`config.mk`:
```
export PLATFORM = ihp-sg13g2
export DESIGN_NAME = div_restoring
export DESIGN_NICKNAME = d
export VERILOG_FILES = /design/src/rtl/div_restoring.sv
export SDC_FILE = /design/constraint.sdc
export NUM_CORES = 1
export LEC_CHECK = 0
export ABC_CLOCK_PERIOD_IN_PS = 2900
export BUFFER_PORTS_ARGS = -buffer_cell sg13g2_buf_2
export CAP_MARGIN = 20
export CORE_MARGIN = 25
export CORE_UTILIZATION = 45
export DETAILED_ROUTE_END_ITERATION = 7
export PLACE_DENSITY = 0.61
export SLEW_MARGIN = 20
export SYNTH_ARGS = -nofsm -noshare
export SYNTH_HDL_FRONTEND = slang
export SYNTH_SLANG_ARGS = --single-unit
```
`constraint.sdc`:
```
create_clock -name clk -period 2.9 [get_ports clk]
set_input_delay 0 -clock clk [delete_from_list [all_inputs] [get_ports clk]]
set_output_delay 0 -clock clk [all_outputs]
set_load 0.02 [all_outputs]
```
`src/rtl/div_restoring.sv`:
```
// Signed restoring divider: one quotient bit per clock on operand magnitudes,
// followed by a single sign-fix cycle. Quotient goes to lo_out, remainder to
// hi_out. A zero divisor is flagged instead of being run through the loop.
//
//   state | meaning
//   ------+------------------------------------------------------------
//   IDLE  | waiting for start; a zero divisor is answered from here
//   RUN   | WIDTH shift/compare/subtract iterations on the magnitudes
//   FIX   | apply result signs, publish hi/lo, pulse done
module div_restoring #(
  parameter int WIDTH = 32
) (
  input  logic             clk,
  input  logic             reset,
  input  logic             start,
  input  logic [WIDTH-1:0] a_in,
  input  logic [WIDTH-1:0] b_in,
  output logic [WIDTH-1:0] hi_out,
  output logic [WIDTH-1:0] lo_out,
  output logic             div_zero,
  output logic             busy,
  output logic             done
);

  localparam int CW = (WIDTH > 1) ? $clog2(WIDTH) : 1;

  typedef enum logic [1:0] {
    IDLE = 2'd0,
    RUN  = 2'd1,
    FIX  = 2'd2
  } state_t;

  state_t state, state_next;

  logic [CW-1:0]    count;
  logic [WIDTH:0]   rem;
  logic [WIDTH-1:0] quo;
  logic [WIDTH-1:0] mag_b;
  logic             sign_a;
  logic             sign_q;

  logic             b_zero;
  logic             last_iter;
  logic [WIDTH:0]   rem_sh;
  logic [WIDTH:0]   rem_diff;
  logic             fits;

  assign b_zero    = (b_in == '0);
  assign last_iter = (count == CW'(WIDTH - 1));
  assign busy      = (state != IDLE);

  // The partial remainder is always below |b|, so one extra bit is enough
  // to hold the shifted value and make the compare safe at any magnitude.
  assign rem_sh   = (rem << 1) | {{WIDTH{1'b0}}, quo[WIDTH-1]};
  assign rem_diff = rem_sh - {1'b0, mag_b};
  assign fits     = (rem_sh >= {1'b0, mag_b});

  // State register
  always_ff @(posedge clk or negedge reset) begin
    if (!reset) state <= IDLE;
    else        state <= state_next;
  end

  // Next-state logic
  always_comb begin
    state_next = state;
    case (state)
      IDLE: if (start && !b_zero) state_next = RUN;
      RUN:  if (last_iter)        state_next = FIX;
      FIX:                        state_next = IDLE;
      default:                    state_next = IDLE;
    endcase
  end

  // Datapath: operand capture, iteration, sign fix and result publication
  always_ff @(posedge clk or negedge reset) begin
    if (!reset) begin
      count    <= '0;
      rem      <= '0;
      quo      <= '0;
      mag_b    <= '0;
      sign_a   <= 1'b0;
      sign_q   <= 1'b0;
      hi_out   <= '0;
      lo_out   <= '0;
      div_zero <= 1'b0;
      done     <= 1'b0;
    end else begin
      done <= 1'b0;
      case (state)
        IDLE: begin
          if (start) begin
            if (b_zero) begin
              div_zero <= 1'b1;
              done     <= 1'b1;
            end else begin
              // Negating the most negative value wraps to itself, which is
              // exactly its magnitude when read as unsigned.
              quo      <= a_in[WIDTH-1] ? -a_in : a_in;
              mag_b    <= b_in[WIDTH-1] ? -b_in : b_in;
              sign_a   <= a_in[WIDTH-1];
              sign_q   <= a_in[WIDTH-1] ^ b_in[WIDTH-1];
              rem      <= '0;
              count    <= '0;
              div_zero <= 1'b0;
            end
          end
        end
        RUN: begin
          rem   <= fits ? rem_diff : rem_sh;
          quo   <= {quo[WIDTH-2:0], fits};
          count <= count + 1'b1;
        end
        FIX: begin
          lo_out <= sign_q ? -quo : quo;
          hi_out <= sign_a ? -rem[WIDTH-1:0] : rem[WIDTH-1:0];
          done   <= 1'b1;
        end
        default: ;
      endcase
    end
  end

endmodule

```
==> run_results.csv, run 1 <==
group,metric,value,unit
drt,drt-total-wl,44.9,mm
timing,period_share,90.5,%
min_path,hp-class,"in2reg",
synthesis,synth_top_area_share,39.3,%
worst_setup_path,cp_slowest_stage_delay,0.40,ns
timing,setup-violations-final,0,
power_and_ir_drop,seqPwrFrac,39.6,%
clock_network,tritoncts,"built",
clock_network,clkTransAtPathRegs,0.03,ns
floorplanning,tap_cells,0,
worst_setup_path,start_kind,"primary input",
drt,vias_per_cell,6.13,
power_and_ir_drop,powerDensity,520,mW/mm^2
global_routing,grt_usage,8.15,%
clock_network,htreeDepth,5,
worst_setup_path,slowest_stage,"dlygate4sd3_1",
clock_network,clk_latency,0.37,ns
synthesis,yosysTopAreaCell,"dfrbpq_1",
drt,metal2_length,23.1,mm
timing,worst_pin_slew,0.385,ns
global_routing,grt_pass1_vias,11000,
synthesis,syn_area_per_cell,14.1,sq um
power_and_ir_drop,p_comb_share,41.8,%
run,maxCapViolCount,0,
clock_network,clock_tree.root_cell,"buf_8",
drt,drt_iter0_drc,504,
global_routing,antenna_found_initial,0,
worst_setup_path,critical_path_class,"in2reg",
timing,grt_setup_unrepaired,"no",
global_routing,gr-total-overflow,0,
timing,drv_fanout,1,
floorplanning,start_util,45.6,%
drt,route.metal3.wl,21.0,mm
synthesis,synth_seq_area_share,39.3,%
worst_setup_path,worstPathArrival,2.88,ns
final_layout,layout-drive-gt1-share,11.0,%
final_layout,synthToLayoutAreaGrowth,18.3,%
final_layout,layout.nets,1846,
synthesis,ys.flop_type,"dfrbpq_1",
place,dp_slack,0.374,ns
worst_setup_path,end_kind,"flip-flop",
floorplanning,die_height,268,um
timing,fin_worst_skew,0.00778,ns
power_and_ir_drop,swShare,34.8,%
power_and_ir_drop,p_clk_share,18.6,%
worst_setup_path,crit_cells,14,
clock_network,clk_path_buf_depth,3,
final_layout,layout_commonest_cell,"nand2_1",
worst_setup_path,cp_data_required_time,3.16,ns
timing,fmax,381,MHz
worst_setup_path,critPathTopFamily,"simple AND/OR/NAND/NOR gates",
worst_setup_path,r2r_cells,12,
synthesis,syn_area,0.0213,sq mm
min_path,whs_path_depth,4,
floorplanning,dieWidth,268,um
drt,wl_metal4,841,um
global_routing,grt_pass1_wl,70.9,mm
timing,relSlewSlack,84.7,%
worst_setup_path,cp_cell_sequence,"dlygate4sd3_1 > buf_2 > or4_1 > nor4_2 > nand4_1 > nor4_2 > nand4_1 > or4_1 > nand2_1 > buf_2 > nor4_1 > dlygate4sd3_1 > a221oi_1 > inv_1",
synthesis,yosysWarnings,1,
timing,timing.setup.tns,0,ns
synthesis,synth-seq-cells,171,
timing,slew_viol_final,0,
outcome,violations,"max-fanout violations",
global_routing,grt_max_degree,17,
synthesis,synth_cell_types,35,
power_and_ir_drop,netSwitchingPower,4.56,mW
power_and_ir_drop,ir_drop,12600,uV
clock_network,cts.sinks,171,
power_and_ir_drop,p_leak,1500,nW
worst_setup_path,cp_max_fo,8,
floorplanning,rows,57,
place,io_buffer_count,133,
floorplanning,core,0.0467,sq mm
timing,setup_slack,0.276,ns
timing,fin_crit,2.62,ns
floorplanning,dieArea,0.0716,sq mm
drt,drc_errors,0,
synthesis,syn_nets,1577,
place,gp_routability_congestion,0.536,
outcome,status,"finished, violations left",
drt,avgRoutedWirePerCell,25.1,um
floorplanning,io_pins,134,
final_layout,final_cell_mix,"nand2_1, o21ai_1, dfrbpq_1, buf_1, buf_2",
drt,vias,11000,
drt,detail_route.first_pass.iterations,4,
synthesis,synth_area_leaders,"dfrbpq_1, o21ai_1, nand2_1",
clock_network,cts_made_buffers,49,
worst_setup_path,cp_num_buf_inv,5,
final_layout,antenna_cells,0,
place,dp_hpwl,35.3,mm
drt,ant_nets,0,
power_and_ir_drop,internal_power,8.54,mW
timing,hold_viol_final,0,
synthesis,syn_inst,1510,
## kinds of logic (layout without fill, tap and decap cells)
family                    count (synthesis)  count (layout)  share of synthesized area [%]
and+or+nand+nor                         637             637                           26.3
AOI/OAI and AO/OA                       355             355                           16.3
muxes                                    11              11                          0.937
buffers and inverters                   190             468                           7.20
DFF                                     171             171                           39.3
xor gates and xnor gates                146             146                           9.95
## stage by stage
stage	cell area, sq um	std cells	utilization (%)	total power, mW	hold WS, ns
floorplan	21300	1510	-	9.45	0.0970
global placement	22300	1646	47.7	10.5	0.237
detailed placement	22300	1646	47.7	10.6	0.234
CTS	25200	1788	53.9	13.1	0.00155
global route	25200	1788	53.9	14.0	0.00135
finish	25200	1788	53.9	13.1	0.00883
## Yosys cell counts (all sizes together) (21+ instances only)
cell / instances
or4: 21
inv: 49
nor2: 81
nand3: 39
or2: 27
o21ai: 220
xor2: 75
nand2: 243
a21oi: 79
and2: 24
a221oi: 32
nor4: 22
xnor2: 71
nand2b: 56
buf: 141
nor2b: 38
nor3: 28
dfrbpq: 171
## layout make-up
cell class / count / area, sq um
clock inverters: 11 / 59.9
flip-flops and latches: 171 / 8380
clock buffers: 49 / 1500
multi-input cells: 1149 / 11400
fillers: 2638 / 21500
repair buffers: 359 / 3600
inverters: 49 / 267
## path summary, 6_finish.rpt
path / from / endpoint / slack, ns
min reg2reg: lo_out[13] / lo_out[13] / 0.28
max: b_in[0] / quo[31] / 0.28
max reg2reg: mag_b[15] / rem[15] / 0.35
min: a_in[30] / quo[30] / 0.009
max in group asynchronous: reset / quo[18] / 1.76
min in group asynchronous: reset / hi_out[5] / 0.27
## power by group through the flow
stage | clock (mW) | combinational [mW] | sequential, mW
after floorplan | 0 | 4.59 | 4.86
after global placement | 0 | 5.26 | 5.20
after detailed placement | 0 | 5.34 | 5.22
after CTS | 2.48 | 5.45 | 5.20
after global routing | 2.58 | 6.09 | 5.31
final | 2.44 | 5.48 | 5.19
## sequential cells by signal, summed over array words and instances, names as in the netlist
register,count
div_zero,1
quo,32
sign_q,1
done,1
state,2
lo_out,32
sign_a,1
count,5
hi_out,32
mag_b,32
rem,32
## worst register-to-register path: cells and delay by family (launching register included)
family / cells / stage delay, ns
buffers and inverters: 1 / 0.17
flip-flops: 1 / 0.24
AO/OA/AOI/OAI: 6 / 1.14
AND/OR/NAND/NOR: 5 / 0.87
## timing repair
item                       4_1_cts  5_1_grt
gates resized for setup          0        0
setup buffers                    0        0
hold buffers                    82        0
setup endpoints to repair        0        1
hold endpoints to repair        66        0
## layer usage
metal   GRT usage (%)  share of wire, %  vias up
Metal5              0                 0        -
Metal4         0.0178               1.9        0
Metal3           13.7                47      178
Metal2           19.4                51     5002
Metal1              -                 -     5779
No activity file was read; power rests on OpenSTA's default activity.
==> run 2, diff against run 1 <==
- ABC_AREA: unset -> 1
- PLACE_DENSITY: 0.61 -> 0.62
==> run_results.csv, run 2 <==
group,metric,value,unit
outcome,status,"finished, violations left",
outcome,violations,"max-fanout violations, negative setup slack",
drt,drc_errors,0,
global_routing,grt_usage,8.62,%
floorplanning,dieArea,0.0674,sq mm
place,dp_hpwl,33.7,mm
worst_setup_path,cp_slowest_stage_delay,0.19,ns
global_routing,grt_max_degree,17,
global_routing,antenna_found_initial,0,
floorplanning,core,0.0434,sq mm
power_and_ir_drop,ir_drop,8390,uV
floorplanning,tap_cells,0,
timing,hold_viol_final,0,
global_routing,grt_pass1_vias,10900,
drt,drt_iter0_drc,616,
synthesis,syn_nets,1489,
timing,slew_viol_final,0,
power_and_ir_drop,netSwitchingPower,4.24,mW
synthesis,synth_most_common_cell,"nand2_1",
synthesis,ys.flop_type,"dfrbpq_1",
synthesis,yosys-top-cells-count,"nand2_1, dfrbpq_1, o21ai_1",
place,dp_cells,1720,
power_and_ir_drop,internal_power,8.77,mW
synthesis,synth_seq_area_share,42.4,%
power_and_ir_drop,p_leak,1230,nW
final_layout,final_cell_mix,"buf_1, nand2_1, o21ai_1, dfrbpq_1, buf_2",
floorplanning,die_height,260,um
drt,vias,11200,
worst_setup_path,slowest_stage,"dfrbpq_2",
timing,setup_slack,-0.244,ns
timing,relSlewSlack,80.1,%
floorplanning,dieWidth,260,um
synthesis,yosysTopAreaCell,"dfrbpq_1",
clock_network,htreeDepth,5,
synthesis,synth_top_area_share,42.4,%
worst_setup_path,cp_max_fo,2,
worst_setup_path,critPathTopFamily,"buffers and inverters",
worst_setup_path,critical_path_class,"reg2reg",
power_and_ir_drop,p_clk_share,18.8,%
clock_network,clock_tree.root_cell,"buf_8",
timing,setup-violations-final,33,
timing,fin_worst_skew,0.00791,ns
worst_setup_path,crit_top_cell,"buf_1",
timing,worst_pin_slew,0.499,ns
min_path,hp-class,"in2reg",
run,maxCapViolCount,0,
drt,avgRoutedWirePerCell,23.0,um
clock_network,clk_path_buf_depth,3,
power_and_ir_drop,p_comb_share,42.4,%
timing,holdWs,0.0392,ns
timing,period_share,108,%
timing,fmax,318,MHz
timing,drv_fanout,1,
clock_network,clkTransAtPathRegs,0.03,ns
drt,detail_route.first_pass.iterations,5,
place,io_buffer_count,133,
clock_network,clk_latency,0.38,ns
timing,fin_crit,3.14,ns
drt,ant_nets,0,
worst_setup_path,cp_num_buf_inv,28,
power_and_ir_drop,seqPwrFrac,38.8,%
floorplanning,rows,55,
power_and_ir_drop,swShare,32.6,%
synthesis,synth_cell_types,33,
worst_setup_path,cp_data_required_time,3.15,ns
floorplanning,start_util,45.6,%
final_layout,instances_no_fill,2011,
drt,drt-total-wl,46.3,mm
final_layout,synthToLayoutAreaGrowth,35.3,%
synthesis,yosysWarnings,1,
worst_setup_path,end_kind,"flip-flop",
synthesis,syn_area_per_cell,13.9,sq um
clock_network,tritoncts,"built",
floorplanning,io_pins,134,
synthesis,synth_area_leaders,"dfrbpq_1, nand2_1, o21ai_1",
synthesis,syn_inst,1422,
global_routing,gr-total-overflow,0,
clock_network,cts_made_buffers,49,
clock_network,cts.sinks,171,
final_layout,layout-drive-gt1-share,18.4,%
synthesis,synth-seq-cells,171,
synthesis,syn_area,0.0198,sq mm
worst_setup_path,start_kind,"flip-flop",
worst_setup_path,worstPathArrival,3.39,ns
timing,grt_setup_unrepaired,"yes",
power_and_ir_drop,powerDensity,486,mW/mm^2
final_layout,antenna_cells,0,
power_and_ir_drop,finalPower,13.0,mW
global_routing,grt_pass1_wl,70.3,mm
final_layout,layout_commonest_cell,"buf_1",
drt,vias_per_cell,5.55,
final_layout,layout.nets,2069,
place,gp_routability_congestion,0.516,
-- run 2: power by group through the flow --
stage / combinational, mW / sequential, mW / clock, mW
2_1_floorplan: 3.46 / 4.99 / 0
3_3_place_gp: 4.72 / 5.04 / 0
3_5_place_dp: 4.81 / 5.06 / 0
4_1_cts: 5.15 / 5.05 / 2.47
5_1_grt: 6.15 / 5.14 / 2.58
6_report: 5.52 / 5.06 / 2.44
-- run 2: what timing repair did --
item / CTS / global route
endpoints found under the setup margin: 36 / 101
gates resized for setup: 22 / 111
setup buffers: 84 / 103
hold buffers: 63 / 0
hold endpoints to repair: 64 / 0
pin swaps: 6 / 53
-- run 2: cells by family after synthesis --
| family | synth area share (%) |
|---|---|
| buffers and inverters | 8.29 |
| muxes | 0.183 |
| xor gates and xnor gates | 8.66 |
| AOI/OAI and AO/OA | 15.3 |
| and+or+nand+nor | 25.2 |
| DFF | 42.4 |
-- run 2: final cells by class --
cell class	instances	area, sq um
fill	2314	16600
multi-input combinational	1044	9970
sequential	171	8390
timing repair buffer	609	6100
clock buffer	49	1500
inverter	127	746
clock inverter	11	59.9
-- run 2: final timing paths --
check	start	end	depth (start not counted)	slack (ns)
hold reg to reg	div_zero	div_zero	2	0.29
min in group asynchronous	reset	count[3]	2	0.05
setup reg to reg	mag_b[0]	rem[9]	41	-0.24
max in group asynchronous	reset	quo[1]	5	2.03
setup / recovery	mag_b[0]	rem[9]	41	-0.24
hold / removal	a_in[2]	quo[2]	6	0.04
-- run 2: worst reg2reg max path: cells and delay by family (launching register included) --
family	cells	stage delay, ns
DFF	1	0.19
and+or+nand+nor	11	0.80
buffers and inverters	28	1.79
AOI/OAI and AO/OA	2	0.20
-- run 2: per-stage QoR --
step                      utilization [%]  instance area [sq um]  setup TNS (ns)  setup slack [ns]
after floorplan                         -                  19800               0             0.224
after global placement               51.0                  22100           -4.42           -0.0989
after detailed placement             51.1                  22200          -18.05            -0.301
after CTS                            58.7                  25500         -0.0169           -0.0169
after global routing                 61.7                  26800          -20.59            -0.507
final                                61.7                  26800           -3.08            -0.244
-- run 2: metal layers --
metal | up-vias | wire (um) | track usage, %
Metal5 | - | 25 | 0
Metal4 | 2 | 1510 | 0.228
Metal3 | 218 | 20700 | 14.1
Metal2 | 5030 | 24100 | 20.9
Metal1 | 5920 | - | -
